**config.mk**
```make
export PLATFORM = asap7
export DESIGN_NAME = spi_tx_stream
export DESIGN_NICKNAME = d
export VERILOG_FILES = /design/src/rtl/spi_tx_pkg.sv /design/src/rtl/spi_tx_fifo.sv /design/src/rtl/spi_tx_stream.sv
export SDC_FILE = /design/constraint.sdc
export NUM_CORES = 1
export LEC_CHECK = 0
export ABC_AREA = 1
export BUFFER_PORTS_ARGS = -buffer_cell BUFx2_ASAP7_75t_R
export CORE_UTILIZATION = 50
export CORNER = BC
export DETAILED_ROUTE_END_ITERATION = 10
export PLACE_DENSITY_LB_ADDON = 0.08
export SLEW_MARGIN = 40
export SYNTH_ARGS = -nofsm -noshare
export SYNTH_HDL_FRONTEND = slang
export SYNTH_SLANG_ARGS = --single-unit
```
**constraint.sdc**
```tcl
# times in ps, capacitances in fF
create_clock -name sck -period 400 [get_ports sck]
set_input_delay 60 -clock sck [delete_from_list [all_inputs] [get_ports sck]]
set_output_delay 60 -clock sck [all_outputs]
set_load 5 [all_outputs]
```
**src/rtl/spi_tx_pkg.sv**
```systemverilog
`default_nettype none
// ============================================================================
// Module  : spi_tx_pkg
// Brief   : Shared types and default constants for the SPI transmit stream.
// Revision: 1.0
// ============================================================================
package spi_tx_pkg;

    localparam int SPI_TX_DATA_W_DEF     = 8;
    localparam int SPI_TX_FIFO_DEPTH_DEF = 16;
    localparam int SPI_TX_MSB_FIRST_DEF  = 1;
    localparam int SPI_TX_CNT_W_DEF      = 16;

    // Pattern shifted during starved slots when fill is enabled; LSBs are used.
    localparam logic [31:0] SPI_TX_FILL_WORD = 32'hFFFF_FFFF;

    typedef enum logic [1:0] {
        ST_IDLE   = 2'd0,
        ST_SHIFT  = 2'd1,
        ST_STARVE = 2'd2
    } spi_tx_state_e;

endpackage
`default_nettype wire

```
**src/rtl/spi_tx_fifo.sv**
```systemverilog
`default_nettype none
// ============================================================================
// Module  : spi_tx_fifo
// Brief   : Single-clock first-word-fall-through word buffer with level output.
// Revision: 1.0
// ============================================================================
module spi_tx_fifo #(
    parameter int DATA_W = 8,
    parameter int DEPTH  = 16
) (
    input  logic                       clk_i,
    input  logic                       rst_ni,
    input  logic [DATA_W-1:0]          wr_data_i,
    input  logic                       wr_valid_i,
    output logic                       wr_ready_o,
    input  logic                       rd_pop_i,
    output logic [DATA_W-1:0]          rd_data_o,
    output logic                       empty_o,
    output logic [$clog2(DEPTH):0]     level_o
);

    localparam int AW = $clog2(DEPTH);
    localparam int LW = AW + 1;

    logic [DATA_W-1:0] mem_q [DEPTH];
    logic [AW-1:0]     wr_ptr_q;
    logic [AW-1:0]     rd_ptr_q;
    logic [LW-1:0]     level_q;
    logic [LW-1:0]     level_d;
    logic              ready_q;
    logic              w_push;
    logic              w_pop;

    // Ready is registered from the next level so a full buffer refuses a push
    // even when a pop frees a slot on the same edge.
    assign wr_ready_o = rst_ni & ready_q;
    assign w_push     = wr_valid_i & wr_ready_o;
    assign w_pop      = rd_pop_i & (level_q != '0);

    always_comb begin
        level_d = level_q;
        case ({w_push, w_pop})
            2'b10:   level_d = level_q + LW'(1);
            2'b01:   level_d = level_q - LW'(1);
            default: level_d = level_q;
        endcase
    end

    always_ff @(posedge clk_i) begin
        if (!rst_ni) begin
            wr_ptr_q <= '0;
            rd_ptr_q <= '0;
            level_q  <= '0;
            ready_q  <= 1'b0;
        end else begin
            if (w_push) begin
                wr_ptr_q <= wr_ptr_q + AW'(1);
            end
            if (w_pop) begin
                rd_ptr_q <= rd_ptr_q + AW'(1);
            end
            level_q <= level_d;
            ready_q <= (level_d != LW'(DEPTH));
        end
    end

    always_ff @(posedge clk_i) begin
        if (w_push) begin
            mem_q[wr_ptr_q] <= wr_data_i;
        end
    end

    assign rd_data_o = mem_q[rd_ptr_q];
    assign empty_o   = (level_q == '0);
    assign level_o   = level_q;

endmodule
`default_nettype wire

```
**src/rtl/spi_tx_stream.sv**
```systemverilog
`default_nettype none
// ============================================================================
// Module  : spi_tx_stream
// Brief   : SPI slave transmit path clocked by sck: buffers words and shifts
//           them out on miso while cs_n is low. Define SPI_TX_UNDERRUN_FILL_EN
//           to shift SPI_TX_FILL_WORD instead of zeros during starved slots.
// Revision: 1.0
// ============================================================================
module spi_tx_stream
    import spi_tx_pkg::*;
#(
    parameter int DATA_W     = SPI_TX_DATA_W_DEF,
    parameter int FIFO_DEPTH = SPI_TX_FIFO_DEPTH_DEF,
    parameter int MSB_FIRST  = SPI_TX_MSB_FIRST_DEF,
    parameter int CNT_W      = SPI_TX_CNT_W_DEF
) (
    input  logic                            sck,
    input  logic                            sys_rst_n,
    input  logic [DATA_W-1:0]               data_in,
    input  logic                            valid,
    output logic                            ready,
    input  logic                            cs_n,
    output logic                            miso,
    output logic [$clog2(DATA_W)-1:0]       bit_cnt,
    output logic [CNT_W-1:0]                sent_cnt,
    output logic [$clog2(FIFO_DEPTH):0]     fifo_level,
    output logic                            underrun
);

    localparam int              BCW      = $clog2(DATA_W);
    localparam int              LW       = $clog2(FIFO_DEPTH) + 1;
    localparam logic [BCW-1:0]  LAST_BIT = BCW'(DATA_W - 1);
`ifdef SPI_TX_UNDERRUN_FILL_EN
    localparam logic [DATA_W-1:0] FILL = SPI_TX_FILL_WORD[DATA_W-1:0];
`else
    localparam logic [DATA_W-1:0] FILL = '0;
`endif

    spi_tx_state_e     state_q;
    logic [DATA_W-1:0] sreg_q;
    logic              miso_q;
    logic [BCW-1:0]    bit_cnt_q;
    logic [CNT_W-1:0]  sent_cnt_q;
    logic              underrun_q;

    logic [DATA_W-1:0] w_head;
    logic [DATA_W-1:0] w_load_word;
    logic [DATA_W-1:0] w_load_rest;
    logic [DATA_W-1:0] w_sreg_rest;
    logic              w_load_first;
    logic              w_sreg_first;
    logic              w_empty;
    logic              w_boundary;
    logic              w_pop;
    logic [LW-1:0]     w_level;

    assign w_boundary  = (bit_cnt_q == '0);
    assign w_pop       = sys_rst_n & ~cs_n & w_boundary & ~w_empty;
    assign w_load_word = w_empty ? FILL : w_head;

    spi_tx_fifo #(
        .DATA_W (DATA_W),
        .DEPTH  (FIFO_DEPTH)
    ) u_fifo (
        .clk_i      (sck),
        .rst_ni     (sys_rst_n),
        .wr_data_i  (data_in),
        .wr_valid_i (valid),
        .wr_ready_o (ready),
        .rd_pop_i   (w_pop),
        .rd_data_o  (w_head),
        .empty_o    (w_empty),
        .level_o    (w_level)
    );

    generate
        if (MSB_FIRST != 0) begin : g_msb_first
            assign w_load_first = w_load_word[DATA_W-1];
            assign w_load_rest  = {w_load_word[DATA_W-2:0], 1'b0};
            assign w_sreg_first = sreg_q[DATA_W-1];
            assign w_sreg_rest  = {sreg_q[DATA_W-2:0], 1'b0};
        end else begin : g_lsb_first
            assign w_load_first = w_load_word[0];
            assign w_load_rest  = {1'b0, w_load_word[DATA_W-1:1]};
            assign w_sreg_first = sreg_q[0];
            assign w_sreg_rest  = {1'b0, sreg_q[DATA_W-1:1]};
        end
    endgenerate

    // The first bit of each slot is registered on the same edge that loads it,
    // so miso carries data from the very first low-cs_n edge.
    always_ff @(posedge sck) begin
        if (!sys_rst_n) begin
            state_q    <= ST_IDLE;
            sreg_q     <= '0;
            miso_q     <= 1'b0;
            bit_cnt_q  <= '0;
            sent_cnt_q <= '0;
            underrun_q <= 1'b0;
        end else if (cs_n) begin
            state_q    <= ST_IDLE;
            sreg_q     <= '0;
            miso_q     <= 1'b0;
            bit_cnt_q  <= '0;
            underrun_q <= 1'b0;
        end else if (w_boundary) begin
            sreg_q    <= w_load_rest;
            miso_q    <= w_load_first;
            bit_cnt_q <= BCW'(1);
            if (w_empty) begin
                state_q    <= ST_STARVE;
                underrun_q <= 1'b1;
            end else begin
                state_q <= ST_SHIFT;
            end
        end else begin
            sreg_q <= w_sreg_rest;
            miso_q <= w_sreg_first;
            if (bit_cnt_q == LAST_BIT) begin
                bit_cnt_q <= '0;
                if (state_q == ST_SHIFT) begin
                    sent_cnt_q <= sent_cnt_q + CNT_W'(1);
                end
            end else begin
                bit_cnt_q <= bit_cnt_q + BCW'(1);
            end
        end
    end

    assign miso       = miso_q;
    assign bit_cnt    = bit_cnt_q;
    assign sent_cnt   = sent_cnt_q;
    assign fifo_level = w_level;
    assign underrun   = underrun_q;

endmodule
`default_nettype wire

```
# After elaboration in Yosys (flattened, before gate mapping)
# Memory sizes are Yosys's and may differ from the RTL's. A register that Yosys moved wholly into a read port is not among the register bits.
# Cells that the tools add are included.
op_classes:
  div_mod_pow: 0
  shifts: 0
  bitwise: 10
  multipliers: 0
  mux: 11
  add_sub_neg: 6
  n_eq_ne: 5
  magnitude_cmp: 0
  n_reduce_logical: 7
op_table:
  columns: ["op", "n"]
  rows:
  - ["adder 16 x 1 -> 16 bit, second input constant", 1]
  - ["2-to-1 mux 8 bit", 2]
  - ["one-hot mux 5 bit (2 select lines)", 1]
  - ["adder 4 x 1 -> 4 bit, second input constant", 2]
  - ["2-to-1 mux 4 bit", 2]
  - ["AND 1 bit", 6]
  - ["adder 5 x 1 -> 5 bit, second input constant", 1]
  - ["logical NOT 5 bit", 1]
  - ["2-to-1 mux 1 bit", 5]
  - ["inequality test 5 bit, second input constant", 1]
  - ["nonzero test 5 bit", 1]
  - ["subtractor 5 x 1 -> 5 bit, second input constant", 1]
  - ["== test 2 x 1 -> 1 bit, second input constant", 2]
  - ["NOT 1 bit", 4]
  - ["AND reduction 4 bit", 1]
  - ["OR reduction 4 bit", 1]
  - ["adder 3 x 1 -> 3 bit, second input constant", 1]
  - ["== test 3 bit, second input constant", 1]
  - ["logical NOT 3 bit", 1]
  - ["== test 2 bit, second input constant", 1]
  - ["2-to-1 mux 2 bit", 1]
  - ["AND reduction 2 bit", 1]
  - ["OR reduction 2 bit", 1]
word_totals:
  out_inout_bits: 27
  mem_bits_ro: 0
  wordCells: 51
  ff_bits: 45
  memories: 1
  mem_bits_rw: 128
  latch_bits: 0
memory_table:
  columns: ["memory", "words", "word_bits", "read_ports", "rd_clocked_by_memory_dff", "wr", "line_no", "rtl"]
  rows:
  - ["u_fifo.mem_q", 16, 8, 1, 1, 1, "spi_tx_fifo.sv:25", "logic [DATA_W-1:0] mem_q [DEPTH];"]

# Depth between registers and ports, before layout
# Gate-level depths: netlist of run 1.
logic_depth:
  word_depth: 8
  depth_mapped: 13
  mapped_depth_nobuf: 13

# Hierarchy
# Synthesis of run 1 repeated with hierarchy kept, for this count alone.
hier_totals:
  hier_cells: 957
  area_unflattened_um2: 124.149
by_module_without_submodules:
  columns: ["mod", "cells_each", "area_each_um2", "instances"]
  rows:
  - ["spi_tx_fifo", 769, 100.515, 1]
  - ["spi_tx_stream", 188, 23.634, 1]

# Least setup slack after synthesis of run 1
# Ideal clock, no wire load.
synth_timing:
  path_type: "input to register"
  start: "input port sys_rst_n"
  end: "register u_fifo.ready_q"
  setup_ps: 15.1
  path_stages: 13
  t_required_ps: 384.9
  n_path_buf: 0
  arrival_time_ps: 292.5
  path_slack_ps: 92.4
  path_cell_list: "INVx3 > NOR2x2 > NAND2x2 > INVx5 > NOR3x2 > FAx1 > INVx1 > FAx1 > OAI21x1 > NAND2x1 > NAND3x1 > OAI21x1 > NAND2x1"
synth_between:
  elab_cells_between_ends: 10
  classes_between: "eq/ne (3); mux (1); bitwise (6)"
synth_lines:
  columns: ["element", "line_no", "rtl"]
  rows:
  - ["from (decl)", "spi_tx_stream.sv:18", "input logic sys_rst_n,"]
  - ["AND 1 bit *", "spi_tx_fifo.sv:36", "assign wr_ready_o = rst_ni & ready_q;"]
  - ["via ready", "spi_tx_stream.sv:21", "output logic ready,"]
  - ["AND 1 bit *", "spi_tx_fifo.sv:37", "assign w_push = wr_valid_i & wr_ready_o;"]
  - ["== test 2 x 1 -> 1 bit or == test 2 bit (tied branches)", "spi_tx_fifo.sv:42", "case ({w_push, w_pop})"]
  - ["one-hot mux 5 bit (2 select lines) *", "spi_tx_fifo.sv:42", null]
  - ["inequality test 5 bit *", "spi_tx_fifo.sv:63", "ready_q <= (level_d != LW'(DEPTH));"]
  - ["to (signal assigned)", "spi_tx_fifo.sv:63", null]
  - ["to (decl)", "spi_tx_fifo.sv:30", "logic ready_q;"]
# The timed path passes the listed nets; every way through them passes the cells marked *.
# A chain may end at the register's enable or synchronous reset.

# Worst setup path after layout of run 1
layout_timing:
  start: "register bit_cnt_q[0], in the netlist bit_cnt[0]"
  end: "register u_fifo.ready_q"
layout_between:
  elab_chain_cells: 7
  elab_cells_between_ends: 8
  classes_between: "eq/ne (3); mux (1); bitwise (3); reduce/logical (1)"
layout_lines:
  columns: ["element", "line_no", "rtl"]
  rows:
  - ["from (decl)", "spi_tx_stream.sv:42", "logic [BCW-1:0] bit_cnt_q;"]
  - ["from (signal assigned)", "spi_tx_stream.sv:125", "bit_cnt_q <= bit_cnt_q + BCW'(1);"]
  - ["logical NOT 3 bit *", "spi_tx_stream.sv:57", "assign w_boundary = (bit_cnt_q == '0);"]
  - ["AND 1 bit * (2 in a row)", "spi_tx_stream.sv:58", "assign w_pop = sys_rst_n & ~cs_n & w_boundary & ~w_empty;"]
  - ["AND 1 bit *", "spi_tx_fifo.sv:38", "assign w_pop = rd_pop_i & (level_q != '0);"]
  - ["== test 2 x 1 -> 1 bit or == test 2 bit (tied branches)", "spi_tx_fifo.sv:42", null]
  - ["one-hot mux 5 bit (2 select lines) *", "spi_tx_fifo.sv:42", null]
  - ["inequality test 5 bit *", "spi_tx_fifo.sv:63", null]
# Every way passes the cells marked *; elsewhere a longest branch is shown, timed or not.

==> out/metrics.yaml, run 1 <==
place:
  gp_congestion: 0.538
  placement.cell_area_um2: 121
  dp_worst_setup_slack_ps: 42.3
  numPortBuffers: 38
  dp.final_hpwl_mm: 1.47
synthesis:
  synth.distinct_cells: 29
  synth_comb_area_leader: "compound AO/OA/AOI/OAI gates"
  synth_compound_area_share_pct: 27.5
  mapped_area_um2: 120
  top_cells_by_area_synth: "DFFHQNx1_ASAP7_75t_R 43%, AO21x1_ASAP7_75t_R 13%, OA21x2_ASAP7_75t_R 11%, NAND2x1_ASAP7_75t_R 10%, NOR2x1_ASAP7_75t_R 2.7%"
  async_reset_ff_share_pct: 0
  yosysTopAreaCell: "DFFHQNx1_ASAP7_75t_R"
  post-synth-top-area-fraction_pct: 42.8
  total_nets_after_synthesis: 915
  post_synthesis_simple_gate_area_fraction_pct: 23.2
  synth_xor_area_share_pct: 0
  synth.cells.most_frequent: "180 x AO21x1_ASAP7_75t_R, 176 x DFFHQNx1_ASAP7_75t_R, 143 x NAND2x1_ASAP7_75t_R"
  ys_seq_area_share_pct: 42.8
  flop_and_latch_count_out_of_synthesis: 176
  synth.most_common_cell: "AO21x1_ASAP7_75t_R"
  synth-warning-count: 1
  syn_avg_cell_area_um2: 0.133
  ys.flop_type: "DFFHQNx1_ASAP7_75t_R"
  netlist_instances: 901
  synthAdderAreaFrac_pct: 0.340
sta:
  worst_clock_skew_ps: 4.97
  min_period_over_period_pct: 79.1
  hold_viol_final: 0
  relSlewSlack_pct: 53.0
  fin_tns_setup_ps: 0
  grt_setup_unrepaired: "false"
  transition_time_of_the_tightest_slew_check_pin_ps: 150
  final.min_clock_period_ps: 316
  setup_violations: 0
  fmaxAchievable_mhz: 3160
  final_max_slew_viol_count: 0
  postLayoutSetupSlackWorst_ps: 83.7
route:
  drt-vias-per-instance: 7.47
  drc_errors: 0
  antenna_violating_nets_post_route: 0
  wl_m2_um: 950
  num_vias: 7734
  drt-initial-drc-count: 142
  routed_length_on_m3_mm: 1.12
  firstDrtPassIters: 4
  drt_wl_total_mm: 2.29
  wl_per_cell_um: 2.21
  m4RoutedLength_um: 178
grt:
  grt_first_pass_wirelength_mm: 3.65
  global_route.usage.total_pct: 9.33
  grt_pass1_vias: 7086
  grt-ovfl-total: 0
  grt_max_degree: 65
clock_tree:
  cts.path.max_buffers: 2
  holdBufCountCts: 0
  cts_max_level: 4
  worstSkewPairLatency_ps: 64
  tritoncts_num_sinks: 176
  tritoncts: "done"
  ctsRootBufferMaster: "BUFx4_ASAP7_75t_R"
  ctsResizeCount: 0
  cts.reportedPaths.clkPinSlew_ps: 15
  post-cts-setup-buffers: 0
  cts-buffers-inserted: 17
power:
  total_power_w: 0.00162
  power.ir.vdd_worst_mv: 3.53
  power.static_leakage_nw: 87.4
  power_density_nw_per_um2: 12700
die:
  die_outline_area_um2: 306
  fp.dieW_um: 17.5
  floorplan_die_height_um: 17.5
  core_um2: 238
  rows: 57
  initial_core_util_pct: 50.5
  design.portCount: 39
critical_path:
  critical_path.startpoint_type: "register"
  worst_setup_path_end_kind: "register"
  worst-endpoint-arrival_ps: 368
  worstPathMaxFanout: 8
  critical_path_class: "reg -> reg"
  worst-endpoint-required_ps: 452
worst_hold_path:
  timing.hold.worst.class: "in -> reg"
final_layout:
  final_layout_size_suffix_gt1_share_pct: 28.2
  utilization_pct: 53.7
  area_growth_syn_to_layout_pct: 6.38
  num_antenna_cells: 0
  final_net_count: 924
  fin_area_um2: 128
  seq_area_um2: 51.3
  multi_input_comb_area_um2: 61.3
  layout.filler_cells: 1209
status:
  status: "complete, no violations"
run:
  maxCapViolCount: 0
## worst max-delay path: stages (launching register included)
cell and delay, ps:
DFFHQNx1_ASAP7_75t_R 54, NAND2x2_ASAP7_75t_R 21, NOR2x2_ASAP7_75t_R 19, NAND2x2_ASAP7_75t_R 18
NOR3x2_ASAP7_75t_R 22, FAx1_ASAP7_75t_R 48, INVx1_ASAP7_75t_R 18, FAx1_ASAP7_75t_R 48
OAI21x1_ASAP7_75t_R 10, NAND2x1_ASAP7_75t_R 13, NAND3x1_ASAP7_75t_R 13, OAI21x1_ASAP7_75t_R 9
NAND2x1_ASAP7_75t_R 9
## power by group
part | internal, W | total (W) | leakage (nW) | switching (W)
Combinational | 0.0000954 | 0.000216 | 57.6 | 0.000120
Sequential | 0.000716 | 0.000739 | 24.0 | 0.0000238
Clock | 0.000396 | 0.000664 | 5.77 | 0.000268
## metal layers
metal  track usage, %  up-vias  share of wire [%]
M1                  -     3039                  -
M2               22.6     4281                 41
M3               18.8      373                 49
M4               1.91       41                7.8
M5               2.01        0                1.7
M6                  0        0                  0
M7                  0        -                  0
## through the flow
step / hold slack, ps / instances
after floorplan: 35.1 / 901
after global placement: 36.2 / 1003
after detailed placement: 36.2 / 1003
after CTS: 25.6 / 1034
after global routing: 25.2 / 1036
final: 27.1 / 1036
## sequential cells by signal, summed over array words and instances (netlist names), named ones only
name and count:
underrun 1, state_q 2, sent_cnt 16, u_fifo.level_o 5, u_fifo.wr_ptr_q 4, miso 1, u_fifo.rd_ptr_q 4, sreg_q 7
u_fifo.ready_q 1, bit_cnt 3, u_fifo.mem_q 128
## area by class of cell
type	count	area share (%)
multi-input combinational	623	48.0
sequential	176	40.2
clock buffer	25	4.27
timing repair buffer	44	2.67
tap	114	2.60
inverter	48	1.79
clock inverter	6	0.502
## logic make-up after synthesis
group,count (synthesis)
AOI/OAI and AO/OA,343
DFF,176
and+or+nand+nor,278
buffers and inverters,102
adders and majority gates,2
## placed cells by master (no fill, tap or decap), types with 2 or more instances in the layout
cell                  netlist  final
BUFx3_ASAP7_75t_R           2      4
AND3x1_ASAP7_75t_R         24     24
BUFx4f_ASAP7_75t_R          1      2
NOR3x1_ASAP7_75t_R          2      2
INVx6_ASAP7_75t_R           0      4
NAND2x1_ASAP7_75t_R       143    143
BUFx6f_ASAP7_75t_R         16      2
NAND3x1_ASAP7_75t_R        14     14
INVx3_ASAP7_75t_R           3      4
DFFHQNx1_ASAP7_75t_R      176    176
FAx1_ASAP7_75t_R            2      2
OA21x2_ASAP7_75t_R        130    130
BUFx12_ASAP7_75t_R          0      2
AO21x1_ASAP7_75t_R        180    180
AND3x4_ASAP7_75t_R          4      4
NOR2x2_ASAP7_75t_R          7      7
INVx5_ASAP7_75t_R           1      2
BUFx2_ASAP7_75t_R          35     39
BUFx10_ASAP7_75t_R          0     16
NAND2x2_ASAP7_75t_R        19     19
BUFx24_ASAP7_75t_R          0      3
INVx2_ASAP7_75t_R           3      3
OAI21x1_ASAP7_75t_R        19     19
NOR2x1_ASAP7_75t_R         37     37
AOI211x1_ASAP7_75t_R        2      2
AND2x2_ASAP7_75t_R         15     15
OR4x1_ASAP7_75t_R          10     10
AOI21x1_ASAP7_75t_R        11     11
INVx1_ASAP7_75t_R          41     41
## path summary, 6_finish.rpt
| path | from | endpoint | slack [ps] | depth (start not counted) |
|---|---|---|---|---|
| setup / recovery | bit_cnt[0] | u_fifo.ready_q | 84 | 12 |
| hold / removal | cs_n | sreg_q[6] | 27 | 3 |
| setup reg to reg | bit_cnt[0] | u_fifo.ready_q | 84 | 12 |
| hold reg to reg | sent_cnt[7] | sent_cnt[7] | 37 | 1 |
Note: power is estimated with default switching activity, not from simulation.
==> run 2: changes to the inputs <==
ABC_AREA = 0   (was 1)
clock period = 275 ps   (was 400 ps; I/O delays follow)
==> run 2 against run 1 <==
  * Fmax is 18% higher
  * Count of clock-buffer cells in the layout is 6 lower
  * Critical path type unchanged
  * Register-to-register slack worse by 76 ps
  * Non-clock buffer count is 30 higher
  * Critical endpoint unchanged
  * Sequential share of layout area is 0.060 points higher
  * Cell area hardly changed
  * Worst setup slack worse by 76 ps
  * Global-route usage is 0.46 points lower
  * Core utilization is 1.7 points higher
  * Sequential power is 50% higher
  * Cell count is 5.3% higher
==> out/metrics.yaml, run 2 <==
status:
  status: "complete, no violations"
synthesis:
  mapped_area_um2: 117
  top_cells_by_area_synth: "DFFHQNx1_ASAP7_75t_R 44%, AO21x1_ASAP7_75t_R 9.3%, NOR2x1_ASAP7_75t_R 9.1%, NAND2x1_ASAP7_75t_R 6.7%, OA211x2_ASAP7_75t_R 6.7%"
  synth.cells.most_frequent: "176 x DFFHQNx1_ASAP7_75t_R, 124 x AO21x1_ASAP7_75t_R, 122 x NOR2x1_ASAP7_75t_R"
  total_nets_after_synthesis: 956
  synth.distinct_cells: 28
  post-synth-top-area-fraction_pct: 43.9
  async_reset_ff_share_pct: 0
  syn_avg_cell_area_um2: 0.124
  ys.flop_type: "DFFHQNx1_ASAP7_75t_R"
  synth-warning-count: 1
  netlist_instances: 942
  flop_and_latch_count_out_of_synthesis: 176
  yosysTopAreaCell: "DFFHQNx1_ASAP7_75t_R"
  ys_seq_area_share_pct: 43.9
  synth.most_common_cell: "DFFHQNx1_ASAP7_75t_R"
final_layout:
  number_of_flip_flops_under_the_largest_register_name: 128
  final_net_count: 980
  fin_area_um2: 128
  final_layout_size_suffix_gt1_share_pct: 24.2
  max_flop_register: "u_fifo.mem_q"
  area_growth_syn_to_layout_pct: 9.23
  most-common-layout-cells: "175 x DFFHQNx1_ASAP7_75t_R, 124 x AO21x1_ASAP7_75t_R, 121 x NOR2x1_ASAP7_75t_R"
  mostFrequentLayoutCell: "DFFHQNx1_ASAP7_75t_R"
  num_antenna_cells: 0
place:
  placement.cell_area_um2: 121
  gp_congestion: 0.567
  dp_worst_setup_slack_ps: -0.574
  dp.final_hpwl_mm: 1.43
  numPortBuffers: 38
critical_path:
  worst_setup_path_end_kind: "register"
  rr_worst_depth: 10
  worst-endpoint-required_ps: 338
  regToRegSetupSlack_ps: 8
  r2r-start: "u_fifo.level_o[4]"
  critical_path_class: "reg -> reg"
  worstPathMaxFanout: 3
  critical_path.startpoint_type: "register"
  worst-endpoint-arrival_ps: 330
  rr_endpoint: "u_fifo.ready_q"
clock_tree:
  worstSkewPairLatency_ps: 66
  cts.reportedPaths.clkPinSlew_ps: 14
  tritoncts_num_sinks: 176
  tritoncts: "done"
  ctsResizeCount: 0
  cts.path.max_buffers: 2
  cts-buffers-inserted: 17
  cts_max_level: 4
  ctsRootBufferMaster: "BUFx4_ASAP7_75t_R"
grt:
  global_route.usage.total_pct: 8.87
  grt_pass1_vias: 7206
  grt_max_degree: 65
  grt-ovfl-total: 0
  grt_first_pass_wirelength_mm: 3.46
sta:
  transition_time_of_the_tightest_slew_check_pin_ps: 119
  relSlewSlack_pct: 62.9
  worst_hold_slack_across_all_endpoints_ps: 4.54
  setup_violations: 0
  fin_tns_setup_ps: 0
  fmaxAchievable_mhz: 3750
  hold_viol_final: 0
  final_max_slew_viol_count: 0
  postLayoutSetupSlackWorst_ps: 8.02
  min_period_over_period_pct: 97.1
  worst_clock_skew_ps: 5.67
  final.min_clock_period_ps: 267
worst_hold_path:
  hold_path_depth: 4
  timing.hold.worst.class: "in -> reg"
  min-delay-start: "sys_rst_n"
route:
  wl_per_cell_um: 1.98
  antenna_violating_nets_post_route: 0
  drt-vias-per-instance: 7.00
  firstDrtPassIters: 4
  drt-initial-drc-count: 220
  drt_wl_total_mm: 2.16
  num_vias: 7640
  drc_errors: 0
power:
  power.ir.vdd_worst_mv: 6.85
  power.static_leakage_nw: 85.1
  power_density_nw_per_um2: 18600
die:
  rows: 56
  initial_core_util_pct: 50.7
  die_outline_area_um2: 299
  design.portCount: 39
  floorplan_die_height_um: 17.3
  fp.dieW_um: 17.3
  core_um2: 230
run:
  maxCapViolCount: 0
-- run 2: cell types whose count changed after synthesis, sizes merged, moves of 15 or more --
| cell | delta |
|---|---|
| AND3 | +17 |
| OA211 | +66 |
| OR3 | +43 |
| AO21 | -56 |
| NAND2 | -72 |
| BUF | +15 |
| INV | +68 |
| OA21 | -102 |
| NOR2 | +78 |
-- run 2: logic make-up (layout without fill, tap and decap cells) --
family | Yosys count | count (layout) | share of synthesized area, %
AND/OR/NAND/NOR | 336 | 336 | 25.6
AO/OA/AOI/OAI | 229 | 229 | 19.5
buffers and inverters | 185 | 222 | 8.73
flip-flops | 176 | 176 | 43.9
XOR/XNOR | 14 | 14 | 1.93
adder cells (fa/ha/maj) | 2 | 2 | 0.350
-- run 2: final cells by class --
cell class	instances	area, µm²
Fill cell	1216	103
Multi-Input combinational cell	581	55.3
Sequential cell	176	51.4
Timing Repair Buffer	74	6.02
Inverter	116	5.09
Clock buffer	19	4.04
Tap cell	112	3.27
Clock inverter	13	2.46
-- run 2: worst max path at each step --
| stage | slack [ps] | end | depth (start not counted) | start |
|---|---|---|---|---|
| 4_1_cts | 3 | u_fifo.ready_q | 10 | u_fifo.level_o[4] |
| 3_5_place_dp | -0.6 | u_fifo.ready_q | 11 | u_fifo.level_o[4] |
| 2_1_floorplan | -15 | u_fifo.ready_q | 12 | u_fifo.level_o[2] |
| 6_report | 8 | u_fifo.ready_q | 10 | u_fifo.level_o[4] |
| 3_3_place_gp | 7 | u_fifo.ready_q | 11 | u_fifo.level_o[4] |
| 5_1_grt | -0.6 | u_fifo.ready_q | 10 | u_fifo.level_o[4] |
-- run 2: repair_timing --
action,CTS,global route
setup buffers,0,1
hold buffers,1,0
endpoints found under the setup margin,0,1
hold endpoints to repair,2,0
-- run 2: per-layer routing --
| layer | GRT usage [%] | vias to the layer above | routed length (µm) | share of wire (%) |
|---|---|---|---|---|
| M1 | - | 3128 | - | - |
| M4 | 2.50 | 39 | 167 | 7.7 |
| M3 | 18.0 | 310 | 1060 | 49 |
| M5 | 1.93 | 0 | 35 | 1.6 |
| M2 | 20.7 | 4163 | 895 | 42 |
| M6 | 0 | 0 | 0 | 0 |
| M7 | 0 | - | 0 | 0 |
-- run 2: worst max-delay path: stages, from the launching register on --
cell and delay [ps]:
DFFHQNx1_ASAP7_75t_R 39, AND5x1_ASAP7_75t_R 26, OR5x1_ASAP7_75t_R 39, NOR2x2_ASAP7_75t_R 12, FAx1_ASAP7_75t_R 16, INVx1_ASAP7_75t_R 16
FAx1_ASAP7_75t_R 41, INVx1_ASAP7_75t_R 11, OR4x1_ASAP7_75t_R 26, AO221x1_ASAP7_75t_R 21, OA21x2_ASAP7_75t_R 17
-- run 2: through the flow --
stage	cells	power, W	util, %
after floorplan	942	0.00145	-
after global placement	1057	0.00150	52.5
after detailed placement	1057	0.00150	52.5
after CTS	1090	0.00238	55.4
after global routing	1091	0.00243	55.4
final	1091	0.00237	55.4
-- run 2: power breakdown --
group | switching [W] | total [W] | internal [W] | leakage [nW]
combinational | 0.000175 | 0.000357 | 0.000182 | 55.3
clock | 0.000442 | 0.000905 | 0.000464 | 5.26
sequential | 0.0000471 | 0.00111 | 0.00106 | 24.6
total | 0.000664 | 0.00237 | 0.00171 | 85.1
